`config.mk`:
```
export PLATFORM = asap7
export DESIGN_NAME = alu_operand_sequencer_flat
export DESIGN_NICKNAME = d
export VERILOG_FILES = /design/src/rtl/alu_operand_sequencer_if.sv /design/src/rtl/alu_operand_sequencer.sv /design/src/flat_wrapper.sv
export SDC_FILE = /design/constraint.sdc
export NUM_CORES = 1
export LEC_CHECK = 0
export ABC_AREA = 1
export BUFFER_PORTS_ARGS = -buffer_cell BUFx2_ASAP7_75t_R
export CORE_ASPECT_RATIO = 1.25
export CORE_MARGIN = 0.5
export CORE_UTILIZATION = 35
export CORNER = BC
export CTS_CLUSTER_DIAMETER = 20
export DETAILED_ROUTE_END_ITERATION = 10
export PLACE_DENSITY = 0.56
export SLEW_MARGIN = 25
export SYNTH_ARGS = -nofsm -noshare
export SYNTH_HDL_FRONTEND = slang
export SYNTH_SLANG_ARGS = --single-unit
```
`constraint.sdc`:
```
# times in ps, capacitances in fF
create_clock -name clk -period 281 [get_ports clk]
set_clock_uncertainty 5 [all_clocks]
set_input_delay 70.25 -clock clk [delete_from_list [all_inputs] [get_ports clk]]
set_output_delay 70.25 -clock clk [all_outputs]
set_load 5 [all_outputs]
```
`src/rtl/alu_operand_sequencer_if.sv`:
```
// ALU-facing bus of the operand sequencer: registered operands/op out,
// combinational result and invalid flag back from the ALU.
interface alu_operand_sequencer_if #(
  parameter int bits = 8
);
  logic [bits-1:0] A;
  logic [bits-1:0] B;
  logic [1:0]      op;
  logic [bits:0]   res_in;
  logic            invalido_in;

  modport master (output A, output B, output op, input res_in, input invalido_in);
  modport slave  (input A, input B, input op, output res_in, output invalido_in);
endinterface

```
`src/rtl/alu_operand_sequencer.sv`:
```
// Switch-driven operand sequencer: collects A, B and op with enter/undo pulses,
// captures the ALU result one cycle later and supports result chaining.
module alu_operand_sequencer #(
  parameter int bits = 8
) (
  input  logic                    clk,
  input  logic                    reset,
  input  logic [bits-1:0]         data_in,
  input  logic [1:0]              op_in,
  input  logic                    enter,
  input  logic                    undo,
  alu_operand_sequencer_if.master alu,
  output logic [bits:0]           result,
  output logic                    invalid,
  output logic                    result_valid,
  output logic [2:0]              state,
  output logic [bits:0]           display_val
);

  localparam logic [2:0] ST_ENTER_A  = 3'd0;
  localparam logic [2:0] ST_ENTER_B  = 3'd1;
  localparam logic [2:0] ST_ENTER_OP = 3'd2;
  localparam logic [2:0] ST_EXEC     = 3'd3;
  localparam logic [2:0] ST_SHOW     = 3'd4;

  logic [2:0]      state_r;
  logic [2:0]      next_state_s;
  logic [bits-1:0] a_r;
  logic [bits-1:0] b_r;
  logic [1:0]      op_r;
  logic [bits:0]   result_r;
  logic            invalid_r;
  logic            valid_r;
  logic            accept_s;
  logic            clear_s;
  logic [bits:0]   display_s;

  // State register
  always_ff @(posedge clk) begin
    if (reset) begin
      state_r <= ST_ENTER_A;
    end else begin
      state_r <= next_state_s;
    end
  end

  // Next-state logic; undo wins over enter, EXEC ignores both
  always_comb begin
    next_state_s = ST_ENTER_A;
    case (state_r)
      ST_ENTER_A: begin
        if (enter && !undo) next_state_s = ST_ENTER_B;
        else                next_state_s = ST_ENTER_A;
      end
      ST_ENTER_B: begin
        if (undo)       next_state_s = ST_ENTER_A;
        else if (enter) next_state_s = ST_ENTER_OP;
        else            next_state_s = ST_ENTER_B;
      end
      ST_ENTER_OP: begin
        if (undo)       next_state_s = ST_ENTER_B;
        else if (enter) next_state_s = ST_EXEC;
        else            next_state_s = ST_ENTER_OP;
      end
      ST_EXEC: next_state_s = ST_SHOW;
      ST_SHOW: begin
        if (undo)                    next_state_s = ST_ENTER_A;
        else if (enter && invalid_r) next_state_s = ST_ENTER_A;
        else if (enter)              next_state_s = ST_ENTER_B;
        else                         next_state_s = ST_SHOW;
      end
      default: next_state_s = ST_ENTER_A;
    endcase
  end

  // Output/control decode: wipe conditions and the display mux
  always_comb begin
    accept_s  = enter && !undo;
    clear_s   = 1'b0;
    display_s = {(bits+1){1'b0}};
    case (state_r)
      ST_ENTER_A, ST_ENTER_B: display_s = {1'b0, data_in};
      ST_ENTER_OP, ST_EXEC:   display_s = {1'b0, b_r};
      ST_SHOW: begin
        display_s = result_r;
        clear_s   = undo || (enter && invalid_r);
      end
      default: clear_s = 1'b1;
    endcase
  end

  // Operand, op and result capture registers
  always_ff @(posedge clk) begin
    if (reset || clear_s) begin
      a_r       <= {bits{1'b0}};
      b_r       <= {bits{1'b0}};
      op_r      <= 2'b00;
      result_r  <= {(bits+1){1'b0}};
      invalid_r <= 1'b0;
      valid_r   <= 1'b0;
    end else begin
      case (state_r)
        ST_ENTER_A:  if (accept_s) a_r <= data_in;
        ST_ENTER_B:  if (accept_s) b_r <= data_in;
        ST_ENTER_OP: if (accept_s) op_r <= op_in;
        ST_EXEC: begin
          // op_r settled on the previous edge, so res_in is stable here
          result_r  <= alu.res_in;
          invalid_r <= alu.invalido_in;
          valid_r   <= 1'b1;
        end
        ST_SHOW: begin
          if (accept_s) begin
            a_r     <= result_r[bits-1:0];
            valid_r <= 1'b0;
          end
        end
        default: begin
        end
      endcase
    end
  end

  assign alu.A        = a_r;
  assign alu.B        = b_r;
  assign alu.op       = op_r;
  assign result       = result_r;
  assign invalid      = invalid_r;
  assign result_valid = valid_r;
  assign state        = state_r;
  assign display_val  = display_s;

endmodule

```
`src/flat_wrapper.sv`:
```
// flat-port wrapper written by rule: the top's interface ports become plain ports
module alu_operand_sequencer_flat 
#(
  parameter int bits = 8
)
  (clk, reset, data_in, op_in, enter, undo, result, invalid, result_valid, state, display_val, alu_A, alu_B, alu_op, alu_res_in, alu_invalido_in);
  alu_operand_sequencer_if #(.bits(bits)) alu_i ();
  input  logic clk;
  input  logic reset;
  input  logic [bits-1:0] data_in;
  input  logic [1:0] op_in;
  input  logic enter;
  input  logic undo;
  output logic [bits:0] result;
  output logic invalid;
  output logic result_valid;
  output logic [2:0] state;
  output logic [bits:0] display_val;
  output wire logic [$bits(alu_i.A)-1:0] alu_A;
  output wire logic [$bits(alu_i.B)-1:0] alu_B;
  output wire logic [$bits(alu_i.op)-1:0] alu_op;
  input wire logic [$bits(alu_i.res_in)-1:0] alu_res_in;
  input wire logic [$bits(alu_i.invalido_in)-1:0] alu_invalido_in;
  assign alu_A = alu_i.A;
  assign alu_B = alu_i.B;
  assign alu_op = alu_i.op;
  assign alu_i.res_in = alu_res_in;
  assign alu_i.invalido_in = alu_invalido_in;
  alu_operand_sequencer #(.bits(bits)) u_core (.clk(clk), .reset(reset), .data_in(data_in), .op_in(op_in), .enter(enter), .undo(undo), .alu(alu_i), .result(result), .invalid(invalid), .result_valid(result_valid), .state(state), .display_val(display_val));
endmodule
```
`asap7_excerpts/config.mk`:
```
# Some lines of asap7/config.mk
# The design's config.mk overrides what is set with ?=.
export DONT_USE_CELLS          = *x1p*_ASAP7* *xp*_ASAP7*
export DONT_USE_CELLS          += SDF* ICG*
export IO_PLACER_H             ?= M4
export IO_PLACER_V             ?= M5
export PLACE_DENSITY ?= 0.60
export MIN_ROUTING_LAYER       ?= M2
export MIN_CLK_ROUTING_LAYER   ?= M4
export MAX_ROUTING_LAYER       ?= M7
```
`asap7_excerpts/tech.lef`:
```
# Some lines of asap7/lef/asap7_tech_1x_201209.lef
LAYER M1
  TYPE ROUTING ;
  DIRECTION VERTICAL ;
  PITCH 0.036 ;
  WIDTH 0.018 ;
END M1
LAYER M2
  TYPE ROUTING ;
  DIRECTION HORIZONTAL ;
  WIDTH 0.018 ;
  PITCH 0.045 0.036 ;
END M2
LAYER M3
  TYPE ROUTING ;
  DIRECTION VERTICAL ;
  PITCH 0.036 ;
  WIDTH 0.018 ;
END M3
LAYER M4
  TYPE ROUTING ;
  DIRECTION HORIZONTAL ;
  PITCH 0.048 ;
  WIDTH 0.024 ;
END M4
LAYER M5
  TYPE ROUTING ;
  DIRECTION VERTICAL ;
  PITCH 0.048 ;
  WIDTH 0.024 ;
END M5
LAYER M6
  TYPE ROUTING ;
  DIRECTION HORIZONTAL ;
  PITCH 0.064 ;
  WIDTH 0.032 ;
END M6
LAYER M7
  TYPE ROUTING ;
  DIRECTION VERTICAL ;
  PITCH 0.064 ;
  WIDTH 0.032 ;
  TYPE ROUTING ;
  DIRECTION VERTICAL ;
END M7
# Some lines of asap7/lef/asap7sc7p5t_28_R_1x_220121a.lef
SITE asap7sc7p5t
  CLASS CORE ;
  SIZE 0.054 BY 0.270 ;
END asap7sc7p5t
```
`asap7_excerpts/setRC.tcl`:
```
# Some lines of asap7/setRC.tcl
# kohm/um and fF/um, for estimates until the routed wires are extracted.
set_layer_rc -layer M2 -resistance 4.62311E-02 -capacitance 1.84542E-01
set_layer_rc -layer M3 -resistance 3.63251E-02 -capacitance 1.53955E-01
set_layer_rc -layer M4 -resistance 2.03083E-02 -capacitance 1.89434E-01
set_layer_rc -layer M5 -resistance 1.93005E-02 -capacitance 1.71593E-01
set_layer_rc -layer M6 -resistance 1.18619E-02 -capacitance 1.76146E-01
set_layer_rc -layer M7 -resistance 1.25311E-02 -capacitance 1.47030E-01
set_wire_rc -signal -resistance 3.23151E-02 -capacitance 1.73323E-01
set_wire_rc -clock -resistance 5.13971E-02 -capacitance 1.44549E-01
```
`asap7_excerpts/cells.lib`:
```
/* An excerpt, not the whole library; the values are those that the flow read. It holds, for a
   selection of cell families, the type with the most total area after synthesis (run 1). It also
   covers part of the worst setup path after layout (run 1). Some of that path's arcs have their
   delay table, with only the index points near the path's slews and loads. Of an arc's conditions,
   only those that set its delay on the path are kept. Further tables are examples, with their first
   few index points only. All files have the units and conditions of the first. Other cells,
   attributes and tables are omitted. */
/* asap7/lib/NLDM/asap7sc7p5t_AO_RVT_FF_nldm_211120.lib.gz */
library (asap7sc7p5t_AO_RVT_FF_nldm_211120) {
  delay_model : table_lookup;
  capacitive_load_unit (1,ff);
  leakage_power_unit : "1pW";
  time_unit : "1ps";
  voltage_unit : "1V";
  input_threshold_pct_fall : 50;
  input_threshold_pct_rise : 50;
  nom_temperature : 0;
  nom_voltage : 0.77;
  output_threshold_pct_fall : 50;
  output_threshold_pct_rise : 50;
  slew_lower_threshold_pct_fall : 10;
  slew_lower_threshold_pct_rise : 10;
  slew_upper_threshold_pct_fall : 90;
  slew_upper_threshold_pct_rise : 90;
  operating_conditions (PVT_0P77V_0C) {
    process : 1;
    temperature : 0;
    voltage : 0.77;
  }
  lu_table_template (delay_template_7x7_x1) {
    variable_1 : input_net_transition;
    variable_2 : total_output_net_capacitance;
  }
  cell (AO21x1_ASAP7_75t_R) {
    area : 0.08748;
    pin (Y) {
      direction : output;
      function : "(A1 * A2) + (B)";
      max_capacitance : 46.08;
      timing () {
        related_pin : "B";
        timing_sense : positive_unate;
        timing_type : combinational;
        when : "(!A1 * A2)";
        cell_fall (delay_template_7x7_x1) {
          index_1 ("10, 20, 40");
          index_2 ("0.72, 1.44, 2.88");
          values ( \
            "16.1007, 18.2854, 22.0666", \
            "18.1893, 20.3957, 24.1997", \
            "21.4145, 23.7052, 27.5874" \
          );
        }
      }
    }
    pin (A1) {
      direction : input;
      capacitance : 0.620008;
    }
    pin (A2) {
      direction : input;
      capacitance : 0.634173;
    }
    pin (B) {
      direction : input;
      capacitance : 0.634463;
    }
  }
  cell (AOI21x1_ASAP7_75t_R) {
    area : 0.11664;
    leakage_power () {
      value : 80.7926;
    }
    pin (Y) {
      direction : output;
      function : "(!A1 * !B) + (!A2 * !B)";
      max_capacitance : 23.04;
    }
    pin (A1) {
      direction : input;
      capacitance : 1.23979;
    }
    pin (A2) {
      direction : input;
      capacitance : 1.08977;
    }
    pin (B) {
      direction : input;
      capacitance : 1.24162;
    }
  }
}
/* asap7/lib/NLDM/asap7sc7p5t_INVBUF_RVT_FF_nldm_220122.lib.gz */
library (asap7sc7p5t_INVBUF_RVT_FF_nldm_211120) {
  lu_table_template (delay_template_7x7_x1) {
    variable_1 : input_net_transition;
    variable_2 : total_output_net_capacitance;
  }
  cell (BUFx2_ASAP7_75t_R) {
    area : 0.0729;
    pin (Y) {
      direction : output;
      function : "A";
      max_capacitance : 92.16;
      timing () {
        related_pin : "A";
        timing_sense : positive_unate;
        timing_type : combinational;
        cell_fall (delay_template_7x7_x1) {
          index_1 ("5, 10");
          index_2 ("1.44, 2.88, 5.76");
          values ( \
            "13.3951, 15.6055, 19.421", \
            "15.033, 17.2451, 21.0313" \
          );
        }
      }
    }
    pin (A) {
      direction : input;
      capacitance : 0.577042;
    }
  }
}
/* asap7/lib/NLDM/asap7sc7p5t_OA_RVT_FF_nldm_211120.lib.gz */
library (asap7sc7p5t_OA_RVT_FF_nldm_211120) {
  lu_table_template (delay_template_7x7_x1) {
    variable_1 : input_net_transition;
    variable_2 : total_output_net_capacitance;
  }
  cell (OAI22x1_ASAP7_75t_R) {
    area : 0.1458;
    pin (Y) {
      direction : output;
      function : "(!A1 * !A2) + (!B1 * !B2)";
      max_capacitance : 46.08;
      timing () {
        related_pin : "A1";
        timing_sense : negative_unate;
        timing_type : combinational;
        when : "(!A2 * B1 * !B2)";
        cell_fall (delay_template_7x7_x1) {
          index_1 ("20, 40, 80");
          index_2 ("0.72, 1.44");
          values ( \
            "11.0838, 12.966", \
            "14.056, 16.469", \
            "17.723, 20.8961" \
          );
        }
      }
    }
    pin (A1) {
      direction : input;
      capacitance : 1.19764;
    }
    pin (A2) {
      direction : input;
      capacitance : 1.33519;
    }
    pin (B1) {
      direction : input;
      capacitance : 1.10439;
    }
    pin (B2) {
      direction : input;
      capacitance : 1.24926;
    }
  }
}
/* asap7/lib/NLDM/asap7sc7p5t_SIMPLE_RVT_FF_nldm_211120.lib.gz */
library (asap7sc7p5t_SIMPLE_RVT_FF_nldm_250407) {
  lu_table_template (delay_template_7x7) {
    variable_1 : input_net_transition;
    variable_2 : total_output_net_capacitance;
  }
  cell (NAND2x1_ASAP7_75t_R) {
    area : 0.08748;
    cell_leakage_power : 73.0228;
    leakage_power () {
      value : 73.0228;
    }
    pin (Y) {
      direction : output;
      function : "(!A) + (!B)";
      max_capacitance : 46.08;
    }
    pin (A) {
      direction : input;
      capacitance : 1.07898;
    }
    pin (B) {
      direction : input;
      capacitance : 1.08055;
    }
  }
  cell (NAND2x2_ASAP7_75t_R) {
    area : 0.1458;
    pin (Y) {
      direction : output;
      function : "(!A) + (!B)";
      max_capacitance : 92.16;
      timing () {
        related_pin : "B";
        timing_sense : negative_unate;
        timing_type : combinational;
        cell_rise (delay_template_7x7) {
          index_1 ("40, 80, 160");
          index_2 ("11.52, 23.04");
          values ( \
            "32.1045, 47.5638", \
            "42.9056, 61.3501", \
            "58.3301, 82.613" \
          );
        }
      }
    }
    pin (A) {
      direction : input;
      capacitance : 2.09909;
    }
    pin (B) {
      direction : input;
      capacitance : 2.22176;
    }
  }
}
/* asap7/lib/NLDM/asap7sc7p5t_SEQ_RVT_FF_nldm_220123.lib */
library (asap7sc7p5t_SEQ_RVT_FF_nldm_220123) {
  lu_table_template (delay_template_7x7) {
    variable_1 : input_net_transition;
    variable_2 : total_output_net_capacitance;
  }
  power_lut_template (passive_power_template_7x1) {
    variable_1 : input_transition_time;
  }
  cell (DFFHQNx1_ASAP7_75t_R) {
    area : 0.2916;
    leakage_power () {
      value : 150.698;
    }
    pin (QN) {
      direction : output;
      function : "IQN";
      max_capacitance : 46.08;
    }
    pin (CLK) {
      direction : input;
      capacitance : 0.52201;
      internal_power () {
        when : "(!D * !QN)";
        fall_power (passive_power_template_7x1) {
          index_1 ("5, 10, 20");
          values ( \
            "0.729938, 0.724046, 0.718802" \
          );
        }
      }
    }
    pin (D) {
      direction : input;
      capacitance : 0.62135;
    }
    ff (IQN,IQNN) {
      clocked_on : "CLK";
      next_state : "!D";
    }
  }
  cell (DFFHQNx2_ASAP7_75t_R) {
    area : 0.30618;
    pin (QN) {
      direction : output;
      function : "IQN";
      max_capacitance : 92.16;
      timing () {
        related_pin : "CLK";
        timing_sense : non_unate;
        timing_type : rising_edge;
        cell_fall (delay_template_7x7) {
          index_1 ("10, 20, 40, 80");
          index_2 ("11.52, 23.04");
          values ( \
            "61.8517, 77.669", \
            "64.5851, 80.403", \
            "68.5314, 84.3531", \
            "73.7042, 89.5405" \
          );
        }
      }
    }
    pin (CLK) {
      direction : input;
      capacitance : 0.521959;
    }
    pin (D) {
      direction : input;
      capacitance : 0.621553;
    }
    ff (IQN,IQNN) {
      clocked_on : "CLK";
      next_state : "!D";
    }
  }
}
```
Use of the excerpt's cells after synthesis (run 1).
Cells by type: DFFHQNx1 (count 32, area of all instances 9.331 um2); NAND2x1 (count 49, area of all instances 4.287 um2); AOI21x1 (count 25, area of all instances 2.916 um2); OAI22x1 (count 8, area of all instances 1.166 um2); NAND2x2 (count 6, area of all instances 0.875 um2); AO21x1 (count 9, area of all instances 0.787 um2); BUFx2 (count 3, area of all instances 0.219 um2); other types (12) (count 116, area of all instances 10.556 um2); all cells (count 248, area of all instances 30.137 um2).

Worst setup path after layout (run 1), arc by arc. Loads are pin plus wire capacitance. Wire resistance can move a delay away from a plain table lookup.

Kind: register to output. Clock arrival at the launching flip-flop: 37.2 ps.

Arcs: DFFHQNx2 (timing arc CLK->QN, edge in and out rise->fall, wire delay to the input 0.0 ps, input transition 22.7 ps, fanout 9, load capacitance 12.89 fF, arc delay 66.6 ps); NAND2x2 (timing arc B->Y, edge in and out fall->rise, wire delay to the input 0.8 ps, input transition 47.4 ps, fanout 10, load capacitance 13.15 fF, arc delay 35.3 ps); OAI22x1 (timing arc A1->Y, edge in and out rise->fall, wire delay to the input 2.7 ps, input transition 51.4 ps, fanout 1, load capacitance 1.19 fF, arc delay 16.8 ps); AO21x1 (timing arc B->Y, edge in and out fall->fall, wire delay to the input 0.2 ps, input transition 19.9 ps, fanout 1, load capacitance 0.93 fF, arc delay 18.8 ps); BUFx2 (timing arc A->Y, edge in and out fall->fall, wire delay to the input 0.1 ps, input transition 9.2 ps, fanout 1, load capacitance 5.15 fF, arc delay 19.6 ps).

Arrival: 198.7 ps. Required time: 205.8 ps. Setup slack: 7.0 ps.

==> impl_metrics.py, run 1 <==
metrics = {
    "grt": {
        "grt-ovfl-total": 0,
        "grt_pass1_vias": 2162,
        "grt.total_usage_pct": 7.66,
        "grt_max_degree": 22,
        "grt_pass1_wl_mm": 1.00,
    },
    "setup_path": {
        "cpPeakStageDelay_ps": 67,
        "cp_max_fo": 10,
        "r2r-end": "u_core.alu.B[2]",
        "crit_path_top_delay_cell": "DFFHQNx2",
        "cp.required_ps": 206,
        "rrSetupSlack_ps": 41,
        "crit_path_cell_trace": "NAND2x2 -> OAI22x1 -> AO21x1 -> BUFx2",
        "r2r_cells": 5,
        "r2r-start": "u_core.state[0]",
        "start_kind": "flip-flop",
        "end_kind": "output pin",
        "crit_type": "reg -> out",
        "arrival_ps": 199,
    },
    "power_and_ir_drop": {
        "power_uw": 376,
        "peakVddDrop_uv": 2210,
        "leakagePower_uw": 0.0218,
        "p_per_area_nw_per_um2": 10300,
    },
    "floorplan": {
        "die_area_um2": 106,
        "die_x_um": 9.30,
        "io_pins": 65,
        "start_util_pct": 35.8,
        "core_um2": 84.2,
        "rows": 38,
        "die_y_um": 11.4,
    },
    "clock_network": {
        "cts_made_buffers": 5,
        "clock_latency_ps": 37,
        "path_clk_slew_ps": 23,
        "cts-htree-levels": 2,
        "cts_tree": "built",
        "clkSinkCount": 32,
        "root_buffer": "BUFx2",
        "clockBufferDepth": 2,
    },
    "route": {
        "dr.pass1.iters": 2,
        "remaining_drc_errors": 0,
        "routed_wl_um": 612,
        "drtIter0Drc": 38,
        "vias": 2116,
        "via_per_inst": 5.45,
        "post_drt_wl_per_cell_um": 1.58,
        "ant_nets": 0,
    },
    "sta": {
        "slew_violations": 0,
        "tns_ps": 0,
        "timing.final.crit_share_pct": 97.5,
        "post-route-min-period_ps": 274,
        "worst_slack_ps": 7.03,
        "clock.fmax_mhz": 3650,
        "slew_headroom_pct": 66.5,
        "tightest_slew_ps": 107,
        "rsz0062_at_grt": "no",
        "hold_viol_final": 0,
        "setup_viol": 0,
    },
    "place": {
        "placed_area_um2": 36.0,
        "dp_cells": 381,
        "dp_hpwl_um": 486,
        "portBuffers": 64,
        "place_ws_ps": 35.3,
        "gp_congestion": 0.547,
    },
    "worst_hold_path": {
        "min_to": "u_core.alu.op[1]",
        "hp-class": "reg -> reg",
        "holdCritStartpoint": "u_core.alu.op[1]",
        "min_path_cells": 3,
    },
    "logic_synthesis": {
        "avgSynthCellArea_um2": 0.122,
        "synthTopCellsByCount": "NAND2x1 (49), INVx1 (41), DFFHQNx1 (32), AOI21x1 (25), NOR2x1 (18)",
        "yosysUniqueCellTypes": 19,
        "yosysTopAreaCell": "DFFHQNx1",
        "synth.most_common_cell": "NAND2x1",
        "synthFlopType": "DFFHQNx1",
        "synth_area_um2": 30.1,
        "postSynth.asyncResetShare_pct": 0,
        "synth_top_area_share_pct": 31.0,
        "synth_seq_area_share_pct": 31.0,
        "ys_ff_latch": 32,
        "syn_nets": 272,
        "ys_top_cells_by_area": "DFFHQNx1 (31%), NAND2x1 (14%), AOI21x1 (9.7%)",
        "syn_inst": 248,
        "yosysWarnings": 1,
    },
    "run_status": {
        "status": "completed",
    },
    "finish": {
        "area_growth_syn_to_layout_pct": 21.8,
        "fin_area_um2": 36.7,
        "fin_nets": 336,
        "antennaDiodeCount": 0,
        "layout.cells.non_filler": 388,
        "drive_above_1_share_pct": 31.7,
    },
    "run": {
        "cap_violations": 0,
    },
}
[worst max-delay path: cells and delay by family, from the launching register on]
| family | cells | cell delay, ps |
|---|---|---|
| buf+inv | 1 | 20 |
| compound gates | 2 | 36 |
| simple gates | 1 | 35 |
| flops | 1 | 67 |
[worst max path at each step]
stage	from	end	slack, ps	cells past startpoint
after CTS	u_core.state[1]	display_val[5]	2	5
after detailed placement	u_core.state[2]	u_core.result_valid	35	4
final	u_core.state[2]	display_val[5]	7	4
after global routing	u_core.state[2]	display_val[4]	0.7	4
after floorplan	u_core.state[1]	display_val[0]	68	5
after global placement	u_core.state[2]	display_val[4]	37	4
[what timing repair did]
action,in CTS,in global routing
hold buffers,0,0
endpoints found under the setup margin,8,8
pin swaps,0,1
setup buffers,0,0
resized for setup,1,1
endpoints found under the hold margin,0,0
[routing by layer]
metal / track usage, % / wire length (um) / vias to the layer above
M1: - / - / 899
M2: 16.3 / 248 / 1092
M3: 16.1 / 303 / 95
M4: 2.66 / 40 / 30
M5: 2.04 / 19 / 0
M6: 0 / 0 / 0
M7: 0 / 0 / -
[cell families after synthesis]
family / synth area share [%]
compound gates: 21.6
simple gates: 36.1
flops: 31.0
buf+inv: 11.3
[stage by stage]
stage / hold WS, ps / util, %
2_1_floorplan: 39.0 / -
3_3_place_gp: 38.8 / 42.8
3_5_place_dp: 39.1 / 42.8
4_1_cts: 39.8 / 43.6
5_1_grt: 38.9 / 43.6
6_report: 38.8 / 43.6
[cell usage in the layout (no fill, tap or decap)]
| cell type | count |
|---|---|
| BUFx3 | 5 |
| AO21x1 | 9 |
| NAND2x1 | 49 |
| BUFx12 | 1 |
| OAI22x1 | 8 |
| NOR2x1 | 18 |
| AND2x2 | 9 |
| NOR2x2 | 3 |
| OAI21x1 | 14 |
| AOI21x1 | 25 |
| OR4x1 | 2 |
| NAND2x2 | 6 |
| BUFx2 | 70 |
| NAND3x1 | 17 |
| INVx2 | 3 |
| INVx1 | 41 |
| DFFHQNx2 | 2 |
| DFFHQNx1 | 30 |
[cell type report]
| type | instances | area (um2) |
|---|---|---|
| sequential | 32 | 9.36 |
| fill | 517 | 47.5 |
| clock buffer | 7 | 0.671 |
| multi-input combinational | 160 | 17.4 |
| tap | 76 | 2.22 |
| inverter | 44 | 1.97 |
| timing repair buffer | 69 | 5.10 |
[registers in the layout, indices dropped and copies added, names as in the netlist]
signal	cells
u_core.alu.A	8
u_core.alu.B	8
u_core.alu.op	2
u_core.invalid	1
u_core.result	9
u_core.result_valid	1
u_core.state	3
[power breakdown]
group | total [uW] | switching (uW) | internal (uW)
combinational | 84.0 | 54.8 | 29.2
clock | 110 | 57.9 | 52.4
sequential | 182 | 4.85 | 177
No activity file was read; power rests on OpenSTA's default activity.
==> inputs of run 2 (changes only) <==
--- a/constraint.sdc
+++ b/constraint.sdc
@@ -4,3 +4,3 @@
 set_input_delay 70.25 -clock clk [delete_from_list [all_inputs] [get_ports clk]]
 set_output_delay 70.25 -clock clk [all_outputs]
-set_load 5 [all_outputs]
+set_load 1 [all_outputs]
==> impl_metrics.py, run 2 (same netlist as run 1, synthesis figures left out) <==
metrics = {
    "route": {
        "dr.pass1.iters": 3,
        "vias": 2136,
        "ant_nets": 0,
        "post_drt_wl_per_cell_um": 1.57,
        "via_per_inst": 5.51,
        "routed_wl_um": 611,
        "remaining_drc_errors": 0,
        "m3_length_um": 308,
        "routed.top_layer": "M5",
        "route.m4.wl_um": 35,
        "drtIter0Drc": 29,
        "m2Wirelength_um": 249,
    },
    "grt": {
        "grt_max_degree": 22,
        "grt_pass1_vias": 2166,
        "grt_pass1_wl_um": 986,
        "grt-ovfl-total": 0,
        "grt.total_usage_pct": 7.57,
    },
    "place": {
        "place_ws_ps": 46.3,
        "dp_hpwl_um": 486,
        "gp_congestion": 0.553,
        "portBuffers": 64,
    },
    "floorplan": {
        "core_um2": 84.2,
        "start_util_pct": 35.8,
        "die_area_um2": 106,
        "die_x_um": 9.30,
        "rows": 38,
        "die_y_um": 11.4,
        "io_pins": 65,
    },
    "setup_path": {
        "cp_max_fo": 9,
        "arrival_ps": 198,
        "end_kind": "output pin",
        "start_kind": "flip-flop",
        "cp.required_ps": 206,
        "crit_type": "reg -> out",
    },
    "sta": {
        "worst_slack_ps": 7.48,
        "clock.fmax_mhz": 3660,
        "post-route-min-period_ps": 274,
        "setup_viol": 0,
        "timing.final.crit_share_pct": 97.3,
        "tns_ps": 0,
        "tightest_slew_ps": 107,
        "rsz0062_at_grt": "no",
        "hold_viol_final": 0,
        "slew_headroom_pct": 66.6,
        "slew_violations": 0,
    },
    "finish": {
        "seq_area_um2": 9.35,
        "final_common_cell": "BUFx2",
        "fin_nets": 336,
        "area_growth_syn_to_layout_pct": 21.8,
        "multi_input_area_um2": 17.4,
        "antennaDiodeCount": 0,
        "drive_above_1_share_pct": 31.4,
        "fill_cells": 499,
        "final_cell_mix": "BUFx2 (70), NAND2x1 (49), INVx1 (41)",
        "largest_reg_flops": 9,
    },
    "clock_network": {
        "clockBufferDepth": 2,
        "cts_setup_buffers": 0,
        "root_buffer": "BUFx2",
        "clock_latency_ps": 36,
        "cts_tree": "built",
        "path_clk_slew_ps": 23,
        "clkSinkCount": 32,
        "cts_made_buffers": 5,
        "cts-htree-levels": 2,
    },
    "run_status": {
        "status": "completed",
    },
    "power_and_ir_drop": {
        "peakVddDrop_uv": 2190,
        "leakagePower_uw": 0.0217,
        "power_uw": 364,
        "p_per_area_nw_per_um2": 9910,
    },
    "run": {
        "cap_violations": 0,
    },
    "worst_hold_path": {
        "hp-class": "reg -> reg",
    },
}
[run 2: power by group]
group | internal, uW | leakage [uW] | switching [uW] | total (uW)
clock | 52.4 | 0.000489 | 56.6 | 109
sequential | 177 | 0.00530 | 4.86 | 182
combinational | 28.8 | 0.0160 | 43.8 | 72.7
[run 2: worst paths after layout]
check | startpoint | end | slack (ps) | depth (start not counted)
worst max-delay path | u_core.state[2] | display_val[7] | 7 | 5
worst min-delay path | u_core.alu.op[1] | u_core.alu.op[1] | 38 | 3
worst max register to register | u_core.state[2] | u_core.result[8] | 40 | 4
worst min register to register | u_core.alu.op[1] | u_core.alu.op[1] | 38 | 3
[run 2: metal layers]
layer,vias to the layer above,GRT usage [%]
M1,899,-
M2,1109,16.1
M3,98,15.9
M4,30,2.58
M5,0,2.00
M6,0,0
M7,-,0
[run 2: worst max-delay path: stages (launching register included)]
cell and delay [ps]:
DFFHQNx1 66, BUFx3 33, NAND2x1 18, OAI22x1 10, AO21x1 19, BUFx2 14
[run 2: layout make-up]
type	instances	area share [%]
flip-flops and latches	32	25.5
clock buffers	7	1.83
inverters	44	5.36
repair buffers	69	13.9
well taps	76	6.04
multi-input cells	160	47.4
[run 2: per-stage QoR]
step / instances / hold slack (ps) / cell area, um2 / util [%]
floorplan: 248 / 39.0 / 30.1 / -
global placement: 381 / 38.4 / 36.0 / 42.8
detailed placement: 381 / 39.0 / 36.0 / 42.8
CTS: 388 / 39.3 / 36.7 / 43.6
global route: 388 / 40.5 / 36.7 / 43.6
finish: 388 / 38.4 / 36.7 / 43.6
[run 2: what timing repair did]
action / CTS / global route
gates resized for setup: 0 / 1
setup endpoints to repair: 0 / 1
hold buffers: 0 / 0
==> inputs of run 3 (changes only) <==
- CELL_PAD_IN_SITES_DETAIL_PLACEMENT: unset -> 0
- CELL_PAD_IN_SITES_GLOBAL_PLACEMENT: unset -> 2
- PLACE_DENSITY: 0.56 -> 0.84
==> impl_metrics.py, run 3 (same netlist as run 1, synthesis figures left out) <==
metrics = {
    "sta": {
        "clock.fmax_mhz": 3710,
        "worst_slack_ps": 11.1,
        "slew_headroom_pct": 81.2,
        "slew_violations": 0,
        "setup_viol": 0,
        "hold_viol_final": 0,
        "tightest_slew_ps": 60.2,
        "rsz0062_at_grt": "no",
        "timing.final.crit_share_pct": 96.0,
        "post-route-min-period_ps": 270,
        "tns_ps": 0,
    },
    "floorplan": {
        "die_y_um": 11.4,
        "rows": 38,
        "start_util_pct": 35.8,
        "io_pins": 65,
        "die_area_um2": 106,
        "core_um2": 84.2,
        "die_x_um": 9.30,
    },
    "setup_path": {
        "cpPeakStageDelay_ps": 58,
        "crit_path_cell_trace": "INVx2 -> NAND2x2 -> OAI22x1 -> AO21x1 -> BUFx2",
        "arrival_ps": 195,
        "crit_type": "reg -> out",
        "r2r-end": "u_core.result[3]",
        "end_kind": "output pin",
        "r2r-start": "u_core.state[0]",
        "cp_top_family": "flip-flops",
        "cp_num_buf_inv": 2,
        "crit_path_top_delay_cell": "DFFHQNx1",
        "cp.required_ps": 206,
        "start_kind": "flip-flop",
        "cp_max_fo": 10,
        "rrSetupSlack_ps": 51,
        "r2r_cells": 6,
    },
    "worst_hold_path": {
        "min_to": "u_core.alu.op[1]",
        "holdCritStartpoint": "u_core.alu.op[1]",
        "hp-class": "reg -> reg",
        "min_path_cells": 3,
    },
    "route": {
        "vias": 2147,
        "post_drt_wl_per_cell_um": 1.61,
        "routed_wl_um": 628,
        "remaining_drc_errors": 0,
        "drtIter0Drc": 20,
        "via_per_inst": 5.49,
        "ant_nets": 0,
        "dr.pass1.iters": 2,
    },
    "finish": {
        "final_cell_mix": "BUFx2 (71), NAND2x1 (49), INVx1 (41)",
        "final_util_pct": 43.7,
        "largest_reg_flops": 9,
        "final_common_cell": "BUFx2",
        "antennaDiodeCount": 0,
        "fin_nets": 338,
        "drive_above_1_share_pct": 32.1,
        "layout.cells.non_filler": 391,
        "fin_area_um2": 36.8,
        "area_growth_syn_to_layout_pct": 22.2,
    },
    "run": {
        "cap_violations": 0,
    },
    "clock_network": {
        "cts_setup_buffers": 0,
        "cts-htree-levels": 2,
        "clkSinkCount": 32,
        "path_clk_slew_ps": 23,
        "clock_latency_ps": 37,
        "holdBufCountCts": 0,
        "cts_tree": "built",
        "root_buffer": "BUFx2",
        "cts_made_buffers": 5,
        "clockBufferDepth": 2,
    },
    "run_status": {
        "status": "completed",
    },
    "grt": {
        "grt_max_degree": 20,
        "grt_pass1_wl_mm": 1.01,
        "grt.total_usage_pct": 7.82,
        "grt_pass1_vias": 2065,
        "grt-ovfl-total": 0,
    },
    "place": {
        "portBuffers": 64,
        "place_ws_ps": 49.6,
        "placed_area_um2": 36.2,
        "dp_cells": 383,
        "dp_hpwl_um": 491,
        "gp_congestion": 0.542,
    },
    "power_and_ir_drop": {
        "p_per_area_nw_per_um2": 9640,
        "peakVddDrop_uv": 2690,
        "leakagePower_uw": 0.0218,
    },
}
[run 3: report_power, final]
| group | switching (uW) | internal (uW) | leakage (uW) |
|---|---|---|---|
| Sequential | 5.03 | 177 | 0.00530 |
| Combinational | 43.5 | 29.5 | 0.0161 |
| Clock | 58.3 | 41.5 | 0.000391 |
| Total | 107 | 248 | 0.0218 |
[run 3: per-layer routing]
metal	GRT usage, %	vias to the layer above	part of all wire (%)	wire length, um
M7	0	-	0	0
M2	16.6	1112	40	251
M3	16.5	99	51	319
M1	-	904	-	-
M5	2.28	0	3.0	19
M6	0	0	0	0
M4	2.54	32	6.1	38
[run 3: worst reg2reg max path, stage by stage (launching register included)]
cell and delay (ps):
DFFHQNx1 61, NAND2x2 24, NOR2x2 27, NAND2x2 45
NAND2x2 12, BUFx3 27, AOI21x1 20
[run 3: cell type report]
class,instances,area [um2]
Clock buffer,8,0.627
Timing Repair Buffer,71,5.28
Multi-Input combinational cell,160,17.4
Tap cell,76,2.22
Fill cell,486,47.4
Sequential cell,32,9.35
Inverter,44,1.97
[run 3: how the worst max path moves through the flow]
stage,depth (start not counted),slack (ps),to,start
final,5,11,display_val[6],u_core.state[1]
after CTS,4,5,display_val[6],u_core.state[2]
after detailed placement,4,50,display_val[4],u_core.state[2]
after global routing,5,3,display_val[5],u_core.state[1]
after floorplan,5,81,display_val[8],u_core.state[0]
after global placement,4,51,display_val[2],u_core.state[2]
[run 3: repair_timing]
item                                    CTS  global route
endpoints found under the setup margin    0             8
resized for setup                         0             1
endpoints found under the hold margin     0             0
[run 3: stage by stage]
| step | power [uW] | hold WS [ps] |
|---|---|---|
| finish | 355 | 38.7 |
| global route | 369 | 39.5 |
| CTS | 359 | 39.5 |
| detailed placement | 263 | 38.9 |
| global placement | 263 | 38.5 |
| floorplan | 242 | 39.0 |
